==> config.mk <==
export PLATFORM = asap7
export DESIGN_NAME = spi_master_cfg
export DESIGN_NICKNAME = d
export VERILOG_FILES = /design/src/rtl/spi_pkg.sv /design/src/rtl/spi_edge_gen.sv /design/src/rtl/spi_master_cfg.sv
export SDC_FILE = /design/constraint.sdc
export NUM_CORES = 1
export LEC_CHECK = 0
export BUFFER_PORTS_ARGS = -buffer_cell BUFx2_ASAP7_75t_R
export CORE_UTILIZATION = 25
export CORNER = BC
export DETAILED_ROUTE_END_ITERATION = 8
export PLACE_DENSITY = 0.44
export SKIP_CTS_REPAIR_TIMING = 1
export SYNTH_ARGS = -nofsm -noshare
export SYNTH_HDL_FRONTEND = slang
export SYNTH_SLANG_ARGS = --single-unit
==> constraint.sdc <==
# times in ps, capacitances in fF
create_clock -name clk -period 291 [get_ports clk]
set_input_delay 14.55 -clock clk [delete_from_list [all_inputs] [get_ports clk]]
set_output_delay 14.55 -clock clk [all_outputs]
set_load 5 [all_outputs]
==> src/rtl/spi_pkg.sv <==
// Shared definitions for the configurable SPI master: FSM encoding, SPI mode
// constants and the legal parameter ranges checked at elaboration.
package spi_pkg;

  typedef enum logic [1:0] {
    ST_IDLE,
    ST_SETUP,
    ST_SHIFT,
    ST_HOLD
  } spi_state_e;

  // SPI modes encoded as {cpol, cpha}
  localparam logic [1:0] MODE0 = 2'b00;
  localparam logic [1:0] MODE1 = 2'b01;
  localparam logic [1:0] MODE2 = 2'b10;
  localparam logic [1:0] MODE3 = 2'b11;

  localparam int DATA_W_MIN  = 4;
  localparam int DATA_W_MAX  = 32;
  localparam int CLK_DIV_MIN = 2;
  localparam int CLK_DIV_MAX = 255;
  localparam int NUM_CS_MIN  = 1;
  localparam int NUM_CS_MAX  = 8;

  // A transfer spans 2*DATA_W+2 half-periods; the counter must also hold the wrap value.
  function automatic int half_cnt_w(input int data_w);
    return $clog2(2 * data_w + 3);
  endfunction

endpackage

==> src/rtl/spi_edge_gen.sv <==
// SCK timing base: divides clk into half-periods and flags the cycle just
// before each leading or trailing SCK edge of the shift phase.
module spi_edge_gen
  import spi_pkg::*;
#(
  parameter int DATA_W  = 8,
  parameter int CLK_DIV = 4,
  localparam int HPW    = half_cnt_w(DATA_W)
) (
  input  logic           clk,
  input  logic           rst,
  input  logic           run,
  output logic           period_end,
  output logic           lead_edge,
  output logic           trail_edge,
  output logic [HPW-1:0] half_cnt
);

  localparam logic [7:0]     DIV_LAST     = 8'(CLK_DIV - 1);
  localparam logic [HPW-1:0] HP_SHIFT_END = HPW'(2 * DATA_W);

  logic [7:0] div_cnt;

  always_ff @(posedge clk) begin
    if (!rst || !run) begin
      div_cnt  <= '0;
      half_cnt <= '0;
    end else if (period_end) begin
      div_cnt  <= '0;
      half_cnt <= half_cnt + 1'b1;
    end else begin
      div_cnt <= div_cnt + 1'b1;
    end
  end

  // Half-period 0 is setup, 1..2*DATA_W is shift; ending an even one yields a leading edge.
  assign period_end = run && (div_cnt == DIV_LAST);
  assign lead_edge  = period_end && !half_cnt[0] && (half_cnt < HP_SHIFT_END);
  assign trail_edge = period_end &&  half_cnt[0] && (half_cnt < HP_SHIFT_END);

endmodule

==> src/rtl/spi_master_cfg.sv <==
// Configurable SPI master: one word per request, all four SPI modes,
// selectable chip select with optional hold across consecutive words.
module spi_master_cfg
  import spi_pkg::*;
#(
  parameter int DATA_W  = 8,
  parameter int CLK_DIV = 4,
  parameter int NUM_CS  = 1,
  localparam int CSW    = (NUM_CS > 1) ? $clog2(NUM_CS) : 1
) (
  input  logic              clk,
  input  logic              rst,
  input  logic              start,
  input  logic [DATA_W-1:0] data_in,
  input  logic              cpol,
  input  logic              cpha,
  input  logic [CSW-1:0]    cs_sel,
  input  logic              hold_cs,
  input  logic              miso,
  output logic              mosi,
  output logic              sck,
  output logic [NUM_CS-1:0] cs_n,
  output logic [DATA_W-1:0] data_out,
  output logic              busy,
  output logic              new_data
);

  localparam int             HPW           = half_cnt_w(DATA_W);
  localparam logic [HPW-1:0] HP_SHIFT_END  = HPW'(2 * DATA_W);
  localparam logic [HPW-1:0] HP_LAST_TRAIL = HPW'(2 * DATA_W - 1);

  if (DATA_W < DATA_W_MIN || DATA_W > DATA_W_MAX) begin : g_bad_data_w
    $error("spi_master_cfg: DATA_W outside legal range");
  end
  if (CLK_DIV < CLK_DIV_MIN || CLK_DIV > CLK_DIV_MAX) begin : g_bad_clk_div
    $error("spi_master_cfg: CLK_DIV outside legal range");
  end
  if (NUM_CS < NUM_CS_MIN || NUM_CS > NUM_CS_MAX) begin : g_bad_num_cs
    $error("spi_master_cfg: NUM_CS outside legal range");
  end

  spi_state_e        state_q, state_d;
  logic              running, accept, finish, cs_valid;
  logic              period_end, lead_edge, trail_edge;
  logic [HPW-1:0]    half_cnt;
  logic              cpha_q, hold_q;
  logic [DATA_W-1:0] tx_sh, rx_sh;
  logic              shift_out, sample_in;

  assign running  = (state_q != ST_IDLE);
  assign cs_valid = (32'(cs_sel) < NUM_CS);
  assign busy     = running || new_data;

  spi_edge_gen #(
    .DATA_W  (DATA_W),
    .CLK_DIV (CLK_DIV)
  ) u_edge_gen (
    .clk        (clk),
    .rst        (rst),
    .run        (running),
    .period_end (period_end),
    .lead_edge  (lead_edge),
    .trail_edge (trail_edge),
    .half_cnt   (half_cnt)
  );

  always_ff @(posedge clk) begin
    if (!rst) begin
      state_q <= ST_IDLE;
    end else begin
      state_q <= state_d;
    end
  end

  // new_data doubles as the completion cycle, so a request seen then is dropped.
  always_comb begin
    state_d = state_q;
    accept  = 1'b0;
    finish  = 1'b0;
    case (state_q)
      ST_IDLE: begin
        if (start && !new_data && cs_valid) begin
          accept  = 1'b1;
          state_d = ST_SETUP;
        end
      end
      ST_SETUP: begin
        if (period_end) state_d = ST_SHIFT;
      end
      ST_SHIFT: begin
        if (period_end && (half_cnt == HP_SHIFT_END)) state_d = ST_HOLD;
      end
      ST_HOLD: begin
        if (period_end) begin
          state_d = ST_IDLE;
          finish  = 1'b1;
        end
      end
      default: state_d = ST_IDLE;
    endcase
  end

  // With cpha=0 the MSB is presented early, so the final trailing edge must not advance mosi.
  assign shift_out = cpha_q ? lead_edge : (trail_edge && (half_cnt != HP_LAST_TRAIL));
  assign sample_in = cpha_q ? trail_edge : lead_edge;

  always_ff @(posedge clk) begin
    if (!rst) begin
      cpha_q   <= 1'b0;
      hold_q   <= 1'b0;
      tx_sh    <= '0;
      rx_sh    <= '0;
      mosi     <= 1'b0;
      sck      <= 1'b0;
      cs_n     <= '1;
      data_out <= '0;
      new_data <= 1'b0;
    end else begin
      new_data <= finish;
      if (accept) begin
        cpha_q <= cpha;
        hold_q <= hold_cs;
        sck    <= cpol;
        cs_n   <= ~(NUM_CS'(1) << cs_sel);
        rx_sh  <= '0;
        if (cpha) begin
          mosi  <= 1'b0;
          tx_sh <= data_in;
        end else begin
          mosi  <= data_in[DATA_W-1];
          tx_sh <= data_in << 1;
        end
      end else begin
        if (lead_edge || trail_edge) sck <= ~sck;
        if (shift_out) begin
          mosi  <= tx_sh[DATA_W-1];
          tx_sh <= tx_sh << 1;
        end
        if (sample_in) rx_sh <= {rx_sh[DATA_W-2:0], miso};
        if (finish) begin
          data_out <= rx_sh;
          mosi     <= 1'b0;
          if (!hold_q) cs_n <= '1;
        end
      end
    end
  end

endmodule

==> asap7_excerpts/config.mk <==
# Some lines of asap7/config.mk
# The design's config.mk overrides what is set with ?=.
export DONT_USE_CELLS          = *x1p*_ASAP7* *xp*_ASAP7*
export DONT_USE_CELLS          += SDF* ICG*
export IO_PLACER_H             ?= M4
export IO_PLACER_V             ?= M5
export MIN_ROUTING_LAYER       ?= M2
export MIN_CLK_ROUTING_LAYER   ?= M4
export MAX_ROUTING_LAYER       ?= M7
==> asap7_excerpts/tech.lef <==
# Some lines of asap7/lef/asap7_tech_1x_201209.lef
LAYER M2
  TYPE ROUTING ;
  DIRECTION HORIZONTAL ;
  WIDTH 0.018 ;
  PITCH 0.045 0.036 ;
END M2
LAYER M3
  TYPE ROUTING ;
  DIRECTION VERTICAL ;
  PITCH 0.036 ;
  WIDTH 0.018 ;
END M3
LAYER M4
  TYPE ROUTING ;
  DIRECTION HORIZONTAL ;
  PITCH 0.048 ;
  WIDTH 0.024 ;
END M4
LAYER M5
  TYPE ROUTING ;
  DIRECTION VERTICAL ;
  PITCH 0.048 ;
  WIDTH 0.024 ;
END M5
LAYER M6
  TYPE ROUTING ;
  DIRECTION HORIZONTAL ;
  PITCH 0.064 ;
  WIDTH 0.032 ;
END M6
LAYER M7
  TYPE ROUTING ;
  DIRECTION VERTICAL ;
  PITCH 0.064 ;
  WIDTH 0.032 ;
  TYPE ROUTING ;
  DIRECTION VERTICAL ;
END M7
# Some lines of asap7/lef/asap7sc7p5t_28_R_1x_220121a.lef
SITE asap7sc7p5t
  CLASS CORE ;
  SIZE 0.054 BY 0.270 ;
END asap7sc7p5t
==> asap7_excerpts/setRC.tcl <==
# Some lines of asap7/setRC.tcl
# Resistance in kohm and capacitance in fF, per um of wire. Final timing uses extracted values instead.
set_layer_rc -layer M2 -resistance 4.62311E-02 -capacitance 1.84542E-01
set_layer_rc -layer M3 -resistance 3.63251E-02 -capacitance 1.53955E-01
set_layer_rc -layer M4 -resistance 2.03083E-02 -capacitance 1.89434E-01
set_layer_rc -layer M5 -resistance 1.93005E-02 -capacitance 1.71593E-01
set_layer_rc -layer M6 -resistance 1.18619E-02 -capacitance 1.76146E-01
set_layer_rc -layer M7 -resistance 1.25311E-02 -capacitance 1.47030E-01
set_wire_rc -signal -resistance 3.23151E-02 -capacitance 1.73323E-01
set_wire_rc -clock -resistance 5.13971E-02 -capacitance 1.44549E-01
==> asap7_excerpts/cells.lib <==
/* Excerpt of the cell library that the flow read, with its values unchanged. Cells: for some kinds
   of gate, the type with the most instances after synthesis. Some cells of the worst setup path
   after synthesis are included. Delay tables are given for some arcs of that path, cut to the rows
   and columns near its slews and loads. Of an arc's conditions, only those that set its delay on
   the path are kept. Further tables are examples, with their first few index points only. All files
   have the units and conditions of the first. Other cells, attributes and tables are omitted. */
/* asap7/lib/NLDM/asap7sc7p5t_AO_RVT_FF_nldm_211120.lib.gz */
library (asap7sc7p5t_AO_RVT_FF_nldm_211120) {
  delay_model : table_lookup;
  capacitive_load_unit (1,ff);
  leakage_power_unit : "1pW";
  time_unit : "1ps";
  voltage_unit : "1V";
  nom_temperature : 0;
  nom_voltage : 0.77;
  operating_conditions (PVT_0P77V_0C) {
    process : 1;
    temperature : 0;
    voltage : 0.77;
  }
  lu_table_template (delay_template_7x7_x1) {
    variable_1 : input_net_transition;
    variable_2 : total_output_net_capacitance;
  }
  cell (AO32x1_ASAP7_75t_R) {
    area : 0.11664;
    pin (Y) {
      direction : output;
      function : "(A1 * A2 * A3) + (B1 * B2)";
      timing () {
        related_pin : "B1";
        timing_sense : positive_unate;
        timing_type : combinational;
        when : "(A1 * A2 * !A3 * B2)";
        cell_rise (delay_template_7x7_x1) {
          index_1 ("10, 20");
          index_2 ("0.72, 1.44, 2.88");
          values ( \
            "18.3232, 21.0975, 25.7432", \
            "20.9916, 23.7609, 28.403" \
          );
        }
      }
    }
    pin (A1) {
      direction : input;
      capacitance : 0.555933;
    }
    pin (A2) {
      direction : input;
      capacitance : 0.469737;
    }
    pin (A3) {
      direction : input;
      capacitance : 0.517448;
    }
    pin (B1) {
      direction : input;
      capacitance : 0.485909;
    }
    pin (B2) {
      direction : input;
      capacitance : 0.443089;
    }
  }
}
/* asap7/lib/NLDM/asap7sc7p5t_INVBUF_RVT_FF_nldm_220122.lib.gz */
library (asap7sc7p5t_INVBUF_RVT_FF_nldm_211120) {
  lu_table_template (delay_template_7x7_x1) {
    variable_1 : input_net_transition;
    variable_2 : total_output_net_capacitance;
  }
  cell (BUFx6f_ASAP7_75t_R) {
    area : 0.1458;
    pin (Y) {
      direction : output;
      function : "A";
      timing () {
        related_pin : "A";
        timing_sense : positive_unate;
        timing_type : combinational;
        cell_rise (delay_template_7x7_x1) {
          index_1 ("10, 20");
          index_2 ("5.76, 11.52");
          values ( \
            "14.4453, 17.3573", \
            "17.0001, 19.9247" \
          );
        }
      }
    }
    pin (A) {
      direction : input;
      capacitance : 1.33316;
    }
  }
  cell (INVx1_ASAP7_75t_R) {
    area : 0.04374;
    leakage_power () {
      value : 32.6162;
    }
    pin (Y) {
      direction : output;
      function : "!A";
    }
    pin (A) {
      direction : input;
      capacitance : 0.683716;
    }
  }
}
/* asap7/lib/NLDM/asap7sc7p5t_OA_RVT_FF_nldm_211120.lib.gz */
library (asap7sc7p5t_OA_RVT_FF_nldm_211120) {
  cell (OA211x2_ASAP7_75t_R) {
    area : 0.11664;
    leakage_power () {
      value : 109.87;
    }
    pin (Y) {
      direction : output;
      function : "(A1 * B * C) + (A2 * B * C)";
    }
    pin (A1) {
      direction : input;
      capacitance : 0.541166;
    }
    pin (A2) {
      direction : input;
      capacitance : 0.570419;
    }
    pin (B) {
      direction : input;
      capacitance : 0.437017;
    }
    pin (C) {
      direction : input;
      capacitance : 0.447261;
    }
  }
}
/* asap7/lib/NLDM/asap7sc7p5t_SIMPLE_RVT_FF_nldm_211120.lib.gz */
library (asap7sc7p5t_SIMPLE_RVT_FF_nldm_250407) {
  lu_table_template (delay_template_7x7) {
    variable_1 : input_net_transition;
    variable_2 : total_output_net_capacitance;
  }
  cell (AND3x2_ASAP7_75t_R) {
    area : 0.10206;
    pin (Y) {
      direction : output;
      function : "(A * B * C)";
      timing () {
        related_pin : "B";
        timing_sense : positive_unate;
        timing_type : combinational;
        cell_rise (delay_template_7x7) {
          index_1 ("5, 10, 20");
          index_2 ("1.44, 2.88");
          values ( \
            "20.4906, 23.4198", \
            "21.4611, 24.3906", \
            "23.4622, 26.3911" \
          );
        }
      }
    }
    pin (A) {
      direction : input;
      capacitance : 0.654126;
    }
    pin (B) {
      direction : input;
      capacitance : 0.612335;
    }
    pin (C) {
      direction : input;
      capacitance : 0.645518;
    }
  }
  cell (NAND3x1_ASAP7_75t_R) {
    area : 0.16038;
    pin (Y) {
      direction : output;
      function : "(!A) + (!B) + (!C)";
      timing () {
        related_pin : "C";
        timing_sense : negative_unate;
        timing_type : combinational;
        cell_rise (delay_template_7x7) {
          index_1 ("20, 40");
          index_2 ("5.76, 11.52");
          values ( \
            "29.7872, 45.1398", \
            "36.8085, 52.1741" \
          );
        }
      }
    }
    pin (A) {
      direction : input;
      capacitance : 1.42068;
    }
    pin (B) {
      direction : input;
      capacitance : 1.38196;
    }
    pin (C) {
      direction : input;
      capacitance : 1.33341;
    }
  }
}
/* asap7/lib/NLDM/asap7sc7p5t_SEQ_RVT_FF_nldm_220123.lib */
library (asap7sc7p5t_SEQ_RVT_FF_nldm_220123) {
  lu_table_template (delay_template_7x7) {
    variable_1 : input_net_transition;
    variable_2 : total_output_net_capacitance;
  }
  power_lut_template (passive_power_template_7x1) {
    variable_1 : input_transition_time;
  }
  cell (DFFHQNx1_ASAP7_75t_R) {
    area : 0.2916;
    leakage_power () {
      value : 150.698;
    }
    pin (QN) {
      direction : output;
      function : "IQN";
      timing () {
        related_pin : "CLK";
        timing_sense : non_unate;
        timing_type : rising_edge;
        cell_rise (delay_template_7x7) {
          index_1 ("5, 10");
          index_2 ("0.72, 1.44, 2.88");
          values ( \
            "33.7549, 37.0862, 42.5329", \
            "35.3278, 38.6193, 44.0722" \
          );
        }
      }
    }
    pin (CLK) {
      direction : input;
      capacitance : 0.52201;
      internal_power () {
        when : "(!D * !QN)";
        fall_power (passive_power_template_7x1) {
          index_1 ("5, 10, 20");
          values ( \
            "0.729938, 0.724046, 0.718802" \
          );
        }
      }
    }
    pin (D) {
      direction : input;
      capacitance : 0.62135;
    }
    ff (IQN,IQNN) {
      clocked_on : "CLK";
      next_state : "!D";
    }
  }
}
# The excerpt's cells in the synthesized netlist
[synth_cells_by_type] lib_cell="DFFHQNx1" n=45 area_um2=13.122
[synth_cells_by_type] lib_cell="INVx1" n=39 area_um2=1.706
[synth_cells_by_type] lib_cell="OA211x2" n=26 area_um2=3.033
[synth_cells_by_type] lib_cell="BUFx6f" n=4 area_um2=0.583
[synth_cells_by_type] lib_cell="NAND3x1" n=3 area_um2=0.481
[synth_cells_by_type] lib_cell="AO32x1" n=2 area_um2=0.233
[synth_cells_by_type] lib_cell="AND3x2" n=1 area_um2=0.102
[synth_cells_by_type] lib_cell="types not in the excerpt (24)" n=125 area_um2=12.801
[synth_cells_by_type] lib_cell="total" n=245 area_um2=32.061

# Slew, load and delay along the worst setup path after synthesis
# Ideal clock, no wire load.
[synth_path_start] path_type="reg2reg" launch_clock_arrival_ps=0.0
[synth_arcs] lib_cell="DFFHQNx1" pins="CLK to QN" edges="rise to rise" input_slew_ps=0.0 output_load_fF=1.33 arc_delay_ps=35.1 out_arrival_ps=35.1
[synth_arcs] lib_cell="BUFx6f" pins="A to Y" edges="rise to rise" input_slew_ps=16.7 output_load_fF=5.79 arc_delay_ps=16.2 out_arrival_ps=51.2
[synth_arcs] lib_cell="AOI211x1" pins="A2 to Y" edges="rise to fall" input_slew_ps=9.4 output_load_fF=3.25 arc_delay_ps=23.2 out_arrival_ps=74.4
[synth_arcs] lib_cell="NAND3x1" pins="C to Y" edges="fall to rise" input_slew_ps=38.6 output_load_fF=6.66 arc_delay_ps=38.7 out_arrival_ps=113.1
[synth_arcs] lib_cell="AO22x2" pins="B2 to Y" edges="rise to rise" input_slew_ps=53.3 output_load_fF=1.82 arc_delay_ps=26.5 out_arrival_ps=139.6
[synth_arcs] lib_cell="AO32x1" pins="B1 to Y" edges="rise to rise" input_slew_ps=11.2 output_load_fF=0.61 arc_delay_ps=18.2 out_arrival_ps=157.8
[synth_arcs] lib_cell="AND3x2" pins="B to Y" edges="rise to rise" input_slew_ps=9.3 output_load_fF=0.62 arc_delay_ps=19.7 out_arrival_ps=177.5
[synth_capture] t_arrival_ps=177.5 required_time_ps=275.8 slack_ps=98.3

==> impl_metrics.yaml <==
global_routing:
  grt_pass1_vias: 1921
  overflow: 0
  grt_pass1_wl_um: 933
  grt_max_degree: 28
  grtUsageTotal: 0.0411
power:
  pwr-share-comb: 0.092
  switching_share: 0.243
  internal-power_w: 0.000348
  seq_power_share: 0.522
  power_density_mw_per_mm2: 12600
  p_leak_nw: 22.8
  vdd_drop_max_v: 0.0113
  p_sw_w: 0.000112
  pwr-share-clk: 0.386
timing:
  final.setup.tns_ps: 0
  rsz0062_at_grt: "no"
  relSlewSlack: 0.694
  fin_skew_ps: 2.54
  period_needed_ps: 219
  tightest_slew_ps: 98.0
  setup_viol: 0
  hold_violations: 0
  slew_violations: 0
  finalCritPeriodShare: 0.751
  fmax_mhz: 4580
final_layout:
  num_antenna_cells: 0
  syn_to_final_growth_pct: 14.4
  nNetsFinal: 290
  final_util: 0.294
  final_common_cell: "DFFHQNx1"
  final_cell_mix: "DFFHQNx1, INVx1, BUFx2"
  drive_gt1_frac: 0.396
setup_path:
  required_ps: 328
  worstSetupPathType: "flip-flop to flip-flop"
  reg2reg_from: "state_q[1]$_SDFFE_PN0P_"
  cp_max_fo: 9
  crit_path_end_kind: "flip-flop"
  cp-start-kind: "flip-flop"
  worstPathCellList: "AOI211x1, NAND3x1, AO22x2, AO32x1, AND3x2"
  crit_arrival_ps: 255
  cp-startpoint: "state_q[1]$_SDFFE_PN0P_"
  cp_slowest_cell: "DFFHQNx1"
  crit_path_max_incr_delay_ps: 58
cts:
  clk_path_buf_depth: 2
  path_clk_slew_ps: 21
  cts_tree: "done"
  numCtsBuffers: 5
  root_buffer: "BUFx4"
  clkLatencyLatePin_ps: 44
  numClockSinks: 45
  htreeDepth: 2
run_status:
  status: "completed"
routing:
  num_vias: 2060
  dr.first_iter.drc_count: 61
  drt-total-wl_um: 579
  ant_nets: 0
  drc: 0
  wl_m4_um: 33
  viasPerCell: 5.77
  drt-m2-wl_um: 266
  dr.pass1.iters: 4
  wl_m3_um: 262
  routedWlPerCell_um: 1.62
placed_design:
  gp_congestion: 0.515
  io_buffer_count: 28
  place_hpwl_um: 413
min_path:
  min_from: "hold_cs"
  hp-class: "input port to flip-flop"
synth:
  syn_inst: 245
  syn-num-nets: 261
  synth.distinct_cells: 31
  yosys_warnings: 1
  syn_area_per_cell_um2: 0.131
  syn_area_um2: 32.1
  ys_ff_latch: 45
  yosysSeqAreaShare: 0.409
die:
  die-width_um: 13.3
  io_pins: 29
  coreArea_um2: 125
  die-height_um: 13.3
  initial_utilization: 0.257
  die-area_um2: 178
  row_count: 41
run:
  cap_violations: 0
[synthesized netlist by cell type]
| library cell | number | area, um^2 |
|---|---|---|
| AND2x2 | 16 | 1.40 |
| AND2x4 | 1 | 0.146 |
| AND3x1 | 17 | 1.49 |
| AND3x2 | 1 | 0.102 |
| AND4x1 | 1 | 0.102 |
| AND5x1 | 1 | 0.117 |
| AO21x1 | 3 | 0.262 |
| AO221x2 | 1 | 0.160 |
| AO22x2 | 1 | 0.146 |
| AO32x1 | 2 | 0.233 |
| AOI211x1 | 8 | 1.40 |
| BUFx12f | 1 | 0.262 |
| BUFx2 | 6 | 0.437 |
| BUFx3 | 1 | 0.0875 |
| BUFx4f | 1 | 0.117 |
| BUFx6f | 4 | 0.583 |
| DFFHQNx1 | 45 | 13.1 |
| INVx1 | 39 | 1.71 |
| NAND2x1 | 24 | 2.10 |
| NAND3x1 | 3 | 0.481 |
| NOR2x1 | 4 | 0.350 |
| NOR2x2 | 1 | 0.146 |
| OA211x2 | 26 | 3.03 |
| OA21x2 | 9 | 0.919 |
| OAI21x1 | 2 | 0.233 |
| OR2x2 | 4 | 0.350 |
| OR3x1 | 13 | 1.14 |
| OR4x1 | 3 | 0.306 |
| XNOR2x2 | 3 | 0.481 |
| XOR2x1 | 1 | 0.175 |
| XOR2x2 | 3 | 0.481 |
[metrics by stage]
step,hold WS [ps],setup slack (ps),cell area (um^2),std cells,power (W)
3_5_place_dp,38.0,70.4,35.2,344,0.000291
4_1_cts,-11.0,72.2,36.3,352,0.000463
2_1_floorplan,24.6,98.3,32.1,245,0.000283
6_report,1.24,72.5,36.7,357,0.000460
5_1_grt,-0.0902,63.0,36.7,357,0.000473
3_3_place_gp,37.4,74.4,35.2,344,0.000291
[power groups by stage]
stage	registers [W]	clock network [W]	logic [W]
6_report	0.000240	0.000178	0.0000423
3_5_place_dp	0.000250	0	0.0000413
3_3_place_gp	0.000250	0	0.0000413
2_1_floorplan	0.000249	0	0.0000340
5_1_grt	0.000241	0.000187	0.0000450
4_1_cts	0.000240	0.000182	0.0000414
[path summary, 6_finish.rpt]
path	cells past startpoint	endpoint	slack, ps
worst max-delay path	5	mosi$_SDFFE_PN0P_	72
worst min-delay path	3	hold_q$_SDFFE_PN0P_	1
worst max register to register	5	mosi$_SDFFE_PN0P_	72
worst min register to register	2	mosi$_SDFFE_PN0P_	48
[area by class of cell]
class | instances | area [um^2]
inverter | 39 | 1.71
timing repair buffer | 35 | 2.58
multi-input combinational | 148 | 15.7
fill | 614 | 88.3
tap | 82 | 2.39
clock buffer | 6 | 0.948
clock inverter | 2 | 0.175
sequential | 45 | 13.1
[logic make-up after synthesis]
logic type | count (synthesis) | synth area share
buf+inv | 52 | 0.0996
simple gates | 89 | 0.256
compound gates | 52 | 0.199
xor+xnor | 7 | 0.0355
flops | 45 | 0.409
[flip-flops by register name (all words and copies together), names as in the netlist, 2 cells and up]
register and count:
data_out 8, rx_sh 8, state_q 2, tx_sh 8
u_edge_gen.half_cnt 5, u_edge_gen.div_cnt 8
[worst max-delay path, delay by kind of cell (launching register included)]
| kind | cells | cell delay [ps] |
|---|---|---|
| DFF | 1 | 58 |
| AOI/OAI and AO/OA | 3 | 83 |
| and+or+nand+nor | 2 | 69 |
[per-layer routing]
metal | track usage | part of all wire
M2 | 0.100 | 0.46
M3 | 0.0750 | 0.45
M4 | 0.0119 | 0.057
M5 | 0.0146 | 0.029
M6 | 0 | 0
M7 | 0 | 0
No activity file was read; power rests on OpenSTA's default activity.
